`config.mk`:
```
export PLATFORM = asap7
export DESIGN_NAME = count_sequencer
export DESIGN_NICKNAME = d
export VERILOG_FILES = /design/src/rtl/count_seq_pkg.sv /design/src/rtl/count_core.sv /design/src/rtl/count_sequencer.sv
export SDC_FILE = /design/constraint.sdc
export NUM_CORES = 1
export LEC_CHECK = 0
export ABC_AREA = 1
export BUFFER_PORTS_ARGS = -buffer_cell BUFx4_ASAP7_75t_R
export CORE_UTILIZATION = 60
export CORNER = WC
export CTS_BUF_LIST = BUFx8_ASAP7_75t_R
export CTS_CLUSTER_DIAMETER = 10
export DETAILED_ROUTE_END_ITERATION = 16
export PLACE_DENSITY = 0.95
export SYNTH_ARGS = -nofsm -noshare
export SYNTH_HDL_FRONTEND = slang
export SYNTH_HIERARCHICAL = 1
export SYNTH_MINIMUM_KEEP_SIZE = 0
export SYNTH_SLANG_ARGS = --single-unit
```
`constraint.sdc`:
```
# times in ps, capacitances in fF
create_clock -name clk -period 770 [get_ports clk]
set_clock_uncertainty 20 [all_clocks]
set_input_delay 77 -clock clk [delete_from_list [all_inputs] [get_ports clk]]
set_output_delay 77 -clock clk [all_outputs]
set_load 2 [all_outputs]
```
`src/rtl/count_seq_pkg.sv`:
```
// count_seq_pkg: shared state type and default sizes for the count sequencer.
package count_seq_pkg;
   localparam int DEF_WIDTH = 4;
   localparam int DEF_LAP_W = 8;
   typedef enum logic [1:0] {IDLE, RUN, PAUSE} state_t;
endpackage

```
`src/rtl/count_core.sv`:
```
// count_core: counter with synchronous clear, enable and terminal-count compare.
module count_core
   import count_seq_pkg::*;
#(
   parameter int WIDTH = DEF_WIDTH
) (
   input  logic             clk,
   input  logic             rst,
   input  logic             clr_i,
   input  logic             en_i,
   input  logic [WIDTH-1:0] tc_i,
   output logic [WIDTH-1:0] q_o,
   output logic             at_tc_o
);
   logic [WIDTH-1:0] q_q, q_d;
   always_comb q_d = clr_i ? '0 : en_i ? q_q + 1'b1 : q_q;
   always_ff @(posedge clk)
      if (rst) q_q <= '0;
      else     q_q <= q_d;
   assign q_o     = q_q;
   assign at_tc_o = q_q == tc_i;
endmodule

```
`src/rtl/count_sequencer.sv`:
```
// count_sequencer: IDLE/RUN/PAUSE control around count_core with
// one-shot or auto-reload terminal count and a saturating lap counter.
module count_sequencer
   import count_seq_pkg::*;
#(
   parameter int WIDTH = DEF_WIDTH,
   parameter int LAP_W = DEF_LAP_W
) (
   input  logic             clk,
   input  logic             rst,
   input  logic             cfg_valid,
   output logic             cfg_ready,
   input  logic [WIDTH-1:0] cfg_tc,
   input  logic             cfg_reload,
   input  logic             start,
   input  logic             stop,
   input  logic             pause,
   output logic [WIDTH-1:0] q,
   output logic             busy,
   output logic             done,
   output logic [LAP_W-1:0] laps
);
   state_t           state_q;
   logic [WIDTH-1:0] tc_q;
   logic             reload_q;
   logic             done_q;
   logic [LAP_W-1:0] laps_q;
   logic             launch, advance, wrap, at_tc;
   assign launch  = state_q == IDLE && start;
   assign advance = state_q == RUN && !stop && !pause;
   assign wrap    = advance && at_tc;
   count_core #(.WIDTH(WIDTH)) u_core (
      .clk     (clk),
      .rst     (rst),
      .clr_i   (launch || wrap),
      .en_i    (advance),
      .tc_i    (tc_q),
      .q_o     (q),
      .at_tc_o (at_tc)
   );
   always_ff @(posedge clk) begin
      if (rst) begin
         state_q  <= IDLE;
         tc_q     <= '1;
         reload_q <= 1'b0;
         done_q   <= 1'b0;
         laps_q   <= '0;
      end else begin
         done_q <= wrap;
         if (state_q == IDLE && cfg_valid) begin
            tc_q     <= cfg_tc;
            reload_q <= cfg_reload;
         end
         if (launch) laps_q <= '0;
         else if (wrap && laps_q != '1) laps_q <= laps_q + 1'b1;
         case (state_q)
            IDLE:    if (start) state_q <= RUN;
            RUN:     if (stop) state_q <= IDLE;
                     else if (pause) state_q <= PAUSE;
                     else if (wrap && !reload_q) state_q <= IDLE;
            PAUSE:   if (stop) state_q <= IDLE;
                     else if (!pause) state_q <= RUN;
            default: state_q <= IDLE;
         endcase
      end
   end
   assign cfg_ready = state_q == IDLE;
   assign busy      = state_q != IDLE;
   assign done      = done_q;
   assign laps      = laps_q;
endmodule
```
==> run metrics, run 1 <==
outcome=finished clean; Setup CP Type=register to register; Avg Cell Area, Syn=0.124 µm²; drt drc=0; reg-to-reg startpoint=u_core/q_o[0]$_SDFFE_PP0P_; postcts setup bufs=0; post-synthesis adder-cell area fraction=0; dpl ws=337 ps; most frequent cells in the layout=BUFx4, INVx1, DFFHQNx1, NOR2x1, NAND2x1; Synth Register Bits=20; M2 Routed Length=113 µm; post-synthesis xor/xnor area fraction=0.0605; top cells by area, synth=DFFHQNx1, NOR2x1, NOR2x2; CP Launch Point=u_core/q_o[0]$_SDFFE_PP0P_; Antenna Nets Post-Route=0; Critical Path Source Type=register; Final Cycle Share=0.564; final setup margin=336 ps; Setup Viol. Count Final=0; share of cells above drive strength 1=0.383; area of the multi-input gates=11.0 µm²; Critical Path RT=808 ps; number of CTS-inserted buffers=3; Congestion Overflow GR=0; Hold Fails Final Rpt=0; relative slew slack=0.654; full die area=57.1 µm²; Clock transition at path regs=23 ps; Hold-fix buffers, CTS=0; H-tree Lvls=1; Critical Path End Type=register; hold path start=rst; sequential element share of the synthesized area=0.314; area delta synth->final=22.6%; Final min period=434 ps; highest clock rate=2300 MHz; slew at the pin closest to its max-slew limit=111 ps; final RePlAce weighted congestion=0.472; Iteration-0 DRC Markers=18; CTS max path bufs=2; CTS resizes=0; CTS tree=done; Simple-Gate Fraction of Synth Area=0.379; final wirelength=313 µm; IO buf count=25; drt wl/cell=1.46 µm; final setup TNS=0 ps; Die H=7.56 µm; first-pass GRT wire length=547 µm; largest family of logic cells by synthesized area=simple AND/OR/NAND/NOR gates; cell taking the most area after synthesis=DFFHQNx1; via-per-instance ratio=5.71; post-synthesis cell count=149; Post-Syn Nets=160; nets=187; synthesized cell area=18.5 µm²; largest net degree at the start of global routing=12; PD cells=2480 mW/mm²; Arr. time, crit path=472 ps; # fillers=150; RSZ-0062 raised after global routing=no; Peak VDD IR=1790 µV; core footprint=29.7 µm²; Sequential Area=5.83 µm²; HP Class=input port to register; vias in the first global route=1284; Yosys top cell area share=0.314; M3 wire length=160 µm; M4 WL post-DR=19 µm; worst-skew pair later-pin latency=63 ps; DRT Pass-1 Iters=2; number of max-cap violations=0; dpl hpwl=265 µm; CP Max Fanout=4; compound-cell area share of the yosys netlist=0.153; Leak=302 nW; clock sinks=20; Vias=1228; initial core utilization=0.624; Die X=7.56 µm; post-synth cell types=26; YS warnings=33; Site Rows=20; Antenna Cells=0; Slew Viols, Final=0; most common cell after layout, fill and taps aside=BUFx4; # IOs=26; gr usage total=0.0721; Root Driver=BUFx8
area by class of cell:
class / instances / area share
repair buffers: 25 / 0.112
well taps: 40 / 0.0513
inverters: 31 / 0.0667
clock buffers: 4 / 0.0308
multi-input cells: 95 / 0.483
flip-flops and latches: 20 / 0.256
registers in the layout, summed over array words and instances, names as in the netlist:
| signal | count |
|---|---|
| state_q | 2 |
| u_core/q_o | 4 |
| reload_q | 1 |
| laps | 8 |
| done | 1 |
| tc_q | 4 |
per-stage QoR:
stage                     utilization  std cells  power, mW  hold WS [ps]  cell area, µm²
after floorplan                     -        149     0.0332          83.3            18.5
after global placement          0.741        211     0.0353          89.0            22.0
after detailed placement        0.741        211     0.0355          91.3            22.0
after CTS                       0.765        215     0.0566          32.1            22.7
after global routing            0.765        215     0.0578          33.0            22.7
final                           0.765        215     0.0564          33.1            22.7
critical path: stages (launching register included):
cell	delay (ps)
DFFHQNx1	110
XOR2x2	64
AND4x2	63
INVx1	28
NOR3x1	32
AO21x1	35
NOR2x1	30
OAI21x1	25
NOR2x2	20
where the power goes:
group / total, mW / switching, mW / leakage, nW / internal, mW
sequential: 0.0261 / 0.000784 / 54.0 / 0.0253
clock: 0.0216 / 0.00779 / 13.2 / 0.0138
combinational: 0.00869 / 0.00442 / 235 / 0.00403
total: 0.0564 / 0.0130 / 302 / 0.0431
synthesized netlist by cell type:
library cell	number
AND2x2	1
AND2x4	2
AND3x1	7
AND3x2	1
AND4x2	2
AO21x1	4
AOI211x1	1
AOI21x1	8
BUFx2	3
DFFHQNx1	20
INVx1	23
INVx2	6
INVx3	1
INVx4	1
NAND2x1	13
NAND2x2	3
NAND3x1	1
NAND3x2	2
NOR2x1	16
NOR2x2	9
NOR3x1	2
OA211x2	1
OA21x2	2
OAI21x1	9
OR3x1	4
XOR2x2	7
metal layers:
| layer | global-route usage | vias to the layer above | part of all wire |
|---|---|---|---|
| M1 | - | 510 | - |
| M2 | 0.147 | 645 | 0.36 |
| M7 | 0 | - | 0 |
| M4 | 0.0180 | 19 | 0.061 |
| M3 | 0.153 | 54 | 0.51 |
| M5 | 0.0323 | 0 | 0.058 |
| M6 | 0 | 0 | 0 |
final timing paths:
path	slack (ps)	cells after the start	endpoint
hold / removal	33	2	state_q[0]$_SDFFE_PP0P_
hold reg to reg	92	3	laps[5]$_SDFFE_PP0P_
setup / recovery	336	8	u_core/q_o[3]$_SDFFE_PP0P_
setup reg to reg	336	8	u_core/q_o[3]$_SDFFE_PP0P_
logic make-up (layout without fill, tap and decap cells):
kind of cell	Yosys count	count (layout)
and+or+nand+nor	63	63
buffers and inverters	34	60
AOI/OAI and AO/OA	25	25
DFF	20	20
xor gates and xnor gates	7	7
Power figures use the tool's default switching activity.
==> run 2: changes to the inputs <==
CORE_UTILIZATION = 58   (was 60)
PLACE_DENSITY = 0.92   (was 0.95)
clock period = 449 ps   (was 770 ps; I/O delays follow)
==> run 2 against run 1 <==
Maximum frequency grew 5.3%. Final area grew 1.9%. Sequential power grew 69%. Final cell count grew 2.8%. Routed wire length shrank 2.2%. Non-clock buffer count grew 6.
==> run metrics, run 2 (synthesis gave the netlist of run 1 again) <==
reg2reg end=u_core/q_o[3]$_SDFFE_PP0P_; Hold-fix buffers, CTS=1 (+1); CTS tree=done; Clock transition at path regs=25 ps (+2 ps); Hold Fails Final Rpt=0 (unchanged); vias in the first global route=1313 (+2.3%); Peak VDD IR=4760 µV (+170%); gr usage total=0.0709 (-0.00119); via-per-instance ratio=5.68 (-0.50%); number of max-cap violations=0 (unchanged); Slowest cell on crit path=DFFHQNx1; Setup CP Type=register to register; nets=193 (+3.2%); number of CTS-inserted buffers=3 (unchanged); Antenna Nets Post-Route=0 (unchanged); Critical Path End Type=register; CP Max Fanout=4 (unchanged); Die X=7.65 µm (+1.3%); CTS resizes=0 (unchanged); H-tree Lvls=1 (unchanged); Vias=1256 (+2.3%); Critical Path RT=474 ps (-334 ps); Congestion Overflow GR=0 (unchanged); PD cells=4170 mW/mm² (+68%); Leak=310 nW (+2.6%); Largest register FFs=8 (unchanged); postcts setup bufs=0 (unchanged); HP Class=input port to register; CP Launch Point=tc_q[0]$_SDFFE_PP1P_; Root Driver=BUFx8; worst-skew pair later-pin latency=65 ps (+2 ps); Final Cycle Share=0.918 (+0.355); Critical Path Source Type=register; outcome=finished clean; relative slew slack=0.690 (+0.0367); drt drc=0 (unchanged); Arr. time, crit path=437 ps (-35 ps); M2 Routed Length=115 µm (+1.8%); RSZ-0062 raised after global routing=no; DRT Pass-1 Iters=2 (unchanged); core footprint=30.3 µm² (+2.0%); Setup Viol. Count Final=0 (unchanged); highest clock rate=2420 MHz (+5.3%); most frequent CP cell=INVx1; full die area=58.6 µm² (+2.5%); Placed Cells=216 (+2.4%); Die H=7.65 µm (+1.3%); area of the multi-input gates=11.0 µm² (unchanged); Max Used Layer=M5; initial core utilization=0.612 (-0.0120); first-pass GRT wire length=536 µm (-2.0%); Final min period=412 ps (-21.7 ps); largest net degree at the start of global routing=12 (unchanged); # fillers=148 (-1.3%); Sequential Area=5.83 µm² (unchanged); share of cells above drive strength 1=0.403 (+0.0205); CP max stage delay=86 ps (-24 ps); Slew Viols, Final=0 (unchanged); Antenna Cells=0 (unchanged); dpl cell area=22.4 µm² (+1.7%); slew at the pin closest to its max-slew limit=99.1 ps (-11.7 ps); M4 WL post-DR=21 µm (+11%); FF-to-FF path depth=9 (+1); M3 wire length=155 µm (-3.1%); drt wl/cell=1.38 µm (-4.9%); IO buf count=25 (unchanged); final setup TNS=0 ps (unchanged); Site Rows=20 (unchanged); CTS max path bufs=2 (unchanged); # IOs=26 (unchanged); most common cell after layout, fill and taps aside=BUFx4; reg-to-reg slack, setup=37 ps (-299 ps); final RePlAce weighted congestion=0.480 (+1.7%); clock sinks=20 (unchanged); reg-to-reg startpoint=tc_q[0]$_SDFFE_PP1P_; Cell Count, Final, Fillers Out=221 (+2.8%); CP endpoint=u_core/q_o[3]$_SDFFE_PP0P_; dpl hpwl=254 µm (-4.3%); CP cell instances=INVx1, XOR2x2, AND4x2, INVx1, NOR3x1, AO21x1, NOR2x1, OAI21x1, NOR2x2; Iteration-0 DRC Markers=20 (+2); final wirelength=306 µm (-2.2%); most frequent cells in the layout=BUFx4, INVx1, DFFHQNx1, NOR2x1, NAND2x1; area delta synth->final=25.0%; Finished Cell Area=23.2 µm² (+1.9%)
run 2: cell count changes in the layout (fill, tap and decap cells not counted), sizes merged:
cell / before / now
BUF: 29 / 35
run 2: worst min path at each step:
stage	startpoint	endpoint	slack, ps	cells after the start
5_1_grt	rst	state_q[0]$_SDFFE_PP0P_	22	3
2_1_floorplan	pause	state_q[0]$_SDFFE_PP0P_	51	3
6_report	rst	state_q[0]$_SDFFE_PP0P_	20	3
3_5_place_dp	rst	state_q[0]$_SDFFE_PP0P_	68	2
4_1_cts	rst	state_q[0]$_SDFFE_PP0P_	20	3
3_3_place_gp	rst	state_q[0]$_SDFFE_PP0P_	69	2
run 2: cell type report:
| class | count | share of cell area |
|---|---|---|
| tap | 40 | 0.0503 |
| inverter | 31 | 0.0654 |
| sequential | 20 | 0.252 |
| multi-input combinational | 95 | 0.474 |
| timing repair buffer | 31 | 0.129 |
| clock buffer | 4 | 0.0302 |
run 2: layer usage:
layer	vias up	GRT usage
M1	522	-
M5	0	0.0231
M6	0	0
M2	663	0.146
M4	17	0.0304
M7	-	0
M3	54	0.146
run 2: metrics by stage:
stage	setup slack, ps	power (mW)	util	hold slack, ps
2_1_floorplan	39.4	0.0568	-	51.2
3_3_place_gp	44.5	0.0607	0.739	69.0
3_5_place_dp	38.9	0.0610	0.739	68.4
4_1_cts	39.6	0.0970	0.764	20.4
5_1_grt	21.9	0.0991	0.764	22.5
6_report	36.6	0.0968	0.764	19.5
run 2: report_power, final:
| part | internal (mW) | switching (mW) |
|---|---|---|
| Combinational | 0.00723 | 0.00807 |
| Sequential | 0.0433 | 0.000833 |
| Clock | 0.0236 | 0.0134 |
run 2: critical path, delay by kind of cell, from the launching register on:
kind                   cells  cell delay (ps)
AO/OA/AOI/OAI              2               74
XOR/XNOR                   1               43
buffers and inverters      2               50
flip-flops                 1               86
AND/OR/NAND/NOR            4              117
==> run 3: changes to the inputs <==
ABC_AREA = default   (was 1)
CORE_UTILIZATION = 57   (was 58)
==> run 3 against run 2 <==
Setup slack worse by 30 ps. Final area is 9.8% lower. Sequential power is 2% lower. Global-route usage is 0.11 points lower. Final cell count is 9.0% lower. Worst hold slack worse by 14 ps. Sequential share of layout area is 2.7 points higher. Critical path depth is 2 lower. Synthesized cell count is 11% lower. Maximum frequency is 6.8% lower. Largest cell class unchanged.
==> run metrics, run 3 <==
FF-to-FF path depth=7 (-2); reg2reg end=laps[5]$_SDFFE_PP0P_; Clock transition at path regs=22 ps (-2 ps); Critical Path Source Type=register; Die H=7.43 µm (-2.9%); Yosys top cell area share=0.347 (+0.0325); Critical Path RT=488 ps (+15 ps); vias in the first global route=1218 (-7.2%); Root Driver=BUFx8; area delta synth->final=24.4%; Seq pwr share=0.478 (+0.022); top cells by area, synth=DFFHQNx1, AO21x1, INVx1; clock sinks=20 (unchanged); critical path's top delay family=simple AND/OR/NAND/NOR gates; postcts setup bufs=0 (unchanged); post-synthesis cell count=133 (-11%); YS warnings=33 (unchanged); dpl ws=6.12 ps (-32.7 ps); number of CTS-inserted buffers=3 (unchanged); CP Launch Point=tc_q[1]$_SDFFE_PP1P_; core footprint=27.7 µm² (-8.7%); CTS max path bufs=2 (unchanged); most frequent CP cell=INVx1; Hold Fails Final Rpt=0 (unchanged); slew at the pin closest to its max-slew limit=82.7 ps (-16.4 ps); largest family of logic cells by synthesized area=simple AND/OR/NAND/NOR gates; nets=175 (-9.3%); Leak=303 nW (-2.4%); final setup margin=6.66 ps (-30.0 ps); synthesized cell area=16.8 µm² (-9.4%); Setup CP Type=register to register; gr usage total=0.0698 (-0.00109); Setup Viol. Count Final=0 (unchanged); initial core utilization=0.607 (-0.00470); Synth Register Bits=20 (unchanged); largest net degree at the start of global routing=12 (unchanged); Antenna Cells=0 (unchanged); CTS tree=done; Crit path depth=7 (-2); Peak VDD IR=5000 µV (+5.0%); CP cell instances=INVx1, XOR2x2, AND4x1, INVx1, OR5x1, OR4x2, AND3x1; post-synthesis xor/xnor area fraction=0.0390 (-0.0215); post-synth cell types=36 (+38%); RSZ-0062 raised after global routing=yes; final RePlAce weighted congestion=0.466 (-2.8%); final core utilization=0.755 (-0.00969); Die X=7.43 µm (-2.9%); most frequent cells in the layout=BUFx4, INVx1, DFFHQNx1, AO21x1, OR2x2; reg-to-reg startpoint=tc_q[1]$_SDFFE_PP1P_; HP Class=input port to register; cell taking the most area after synthesis=DFFHQNx1; switching share of power=0.204 (-0.0271); Avg Cell Area, Syn=0.126 µm² (+1.5%); Final min period=442 ps (+30.0 ps); highest clock rate=2260 MHz (-6.8%); Pint=72.3 µW (-2.5%); # IOs=26 (unchanged); clock share of power=0.401 (+0.018); Simple-Gate Fraction of Synth Area=0.290 (-0.0893); Slew Viols, Final=0 (unchanged); CP endpoint=laps[5]$_SDFFE_PP0P_; ys async rst share=0 (unchanged); WP buf/inv=2 (unchanged); PD cells=4360 mW/mm² (+4.4%); Post-Syn Nets=144 (-10%); commonest cells in the netlist=DFFHQNx1, INVx1, AO21x1; worst-skew pair later-pin latency=63 ps (-2 ps); IO buf count=25 (unchanged); drt wl/cell=1.50 µm (+8.5%); Antenna Nets Post-Route=0 (unchanged); reg-to-reg slack, setup=7 ps (-30 ps); Pwr Total=91.1 µW (-5.8%); Largest register FFs=8 (unchanged); post-synthesis adder-cell area fraction=0 (unchanged); Comb pwr share=0.121 (-0.040); # fillers=139 (-6.1%); Slowest cell on crit path=OR5x1; DRT Pass-1 Iters=3 (+1); first-pass GRT wire length=514 µm (-4.1%); drt drc=0 (unchanged); switching power=18.6 µW (-17%); CP Max Fanout=4 (unchanged); full die area=55.2 µm² (-5.8%); sequential element share of the synthesized area=0.347 (+0.0325); Arr. time, crit path=482 ps (+45 ps); relative slew slack=0.741 (+0.0513); Site Rows=19 (-5.0%); Main synth FF type=DFFHQNx1; Critical Path End Type=register; compound-cell area share of the yosys netlist=0.197 (+0.0444); via-per-instance ratio=6.16 (+8.4%); Vias=1238 (-1.4%); dpl hpwl=242 µm (-4.8%); Final Cycle Share=0.985 (+0.0667); number of max-cap violations=0 (unchanged); CP max stage delay=90 ps (+4 ps); Iteration-0 DRC Markers=22 (+10%); outcome=finished clean; Congestion Overflow GR=0 (unchanged); final wirelength=302 µm (-1.3%); share of cells above drive strength 1=0.485 (+0.0813); most common cell after layout, fill and taps aside=BUFx4; H-tree Lvls=1 (unchanged)
==> run 3: cell count changes after synthesis, moves of 6 or more <==
cell,change
AOI21x1,-6
AO21x1,+9
NAND2x1,-9
OAI21x1,-8
NOR2x1,-12
OR2x2,+10
NOR2x2,-9
==> run 3: power by group through the flow <==
stage / Combinational (mW) / Sequential [mW] / Clock [mW]
after detailed placement: 0.0110 / 0.0449 / 0
after global routing: 0.0115 / 0.0436 / 0.0380
after CTS: 0.0110 / 0.0435 / 0.0368
after global placement: 0.0108 / 0.0448 / 0
final: 0.0110 / 0.0435 / 0.0366
after floorplan: 0.00794 / 0.0448 / 0
==> run 3: cells by family (layout without fill, tap and decap cells) <==
family | count (synthesis) | in the layout
AND/OR/NAND/NOR | 48 | 48
buffers and inverters | 32 | 62
AO/OA/AOI/OAI | 29 | 29
flip-flops | 20 | 20
XOR/XNOR | 4 | 4
==> run 3: stage by stage <==
step / hold slack (ps) / cells / TNS, ps / area [µm²]
after floorplan: 39.9 / 133 / -15.8 / 16.8
after global placement: 71.5 / 197 / 0 / 20.2
after detailed placement: 74.7 / 197 / 0 / 20.2
after CTS: 6.08 / 201 / 0 / 20.9
after global routing: 6.24 / 201 / -14.6 / 20.9
final: 5.28 / 201 / 0 / 20.9
==> run 3: layer usage <==
| metal | global-route usage | wire length, µm | up-vias |
|---|---|---|---|
| M1 | - | - | 507 |
| M2 | 0.147 | 113 | 650 |
| M3 | 0.143 | 154 | 59 |
| M4 | 0.0283 | 20 | 22 |
| M5 | 0.0214 | 13 | 0 |
| M6 | 0 | 0 | 0 |
| M7 | 0 | 0 | - |
==> run 3: what timing repair did <==
action | 4_1_cts | 5_1_grt
hold buffers | 0 | 0
gates resized for setup | 0 | 1
endpoints found under the setup margin | 0 | 5
==> run 3: area by class of cell <==
class,count,area (µm²),share of cell area
Multi-Input combinational cell,81,8.85,0.423
Timing Repair Buffer,33,3.13,0.150
Sequential cell,20,5.83,0.279
Clock buffer,4,0.700,0.0335
Tap cell,38,1.11,0.0530
Inverter,25,1.28,0.0614
==> run 3: worst min-delay path, cell delays in order <==
cell and delay, ps:
BUFx4 29, OR5x1 26, INVx1 10
==> run 3: worst min path at each step <==
| stage | from | end | slack [ps] | cells after the start |
|---|---|---|---|---|
| 3_3_place_gp | laps[7]$_SDFFE_PP0P_ | laps[7]$_SDFFE_PP0P_ | 72 | 1 |
| 3_5_place_dp | laps[7]$_SDFFE_PP0P_ | laps[7]$_SDFFE_PP0P_ | 75 | 1 |
| 6_report | stop | state_q[1]$_SDFFE_PP0P_ | 5 | 3 |
| 4_1_cts | stop | state_q[1]$_SDFFE_PP0P_ | 6 | 3 |
| 5_1_grt | stop | state_q[1]$_SDFFE_PP0P_ | 6 | 3 |
| 2_1_floorplan | stop | state_q[1]$_SDFFE_PP0P_ | 40 | 2 |
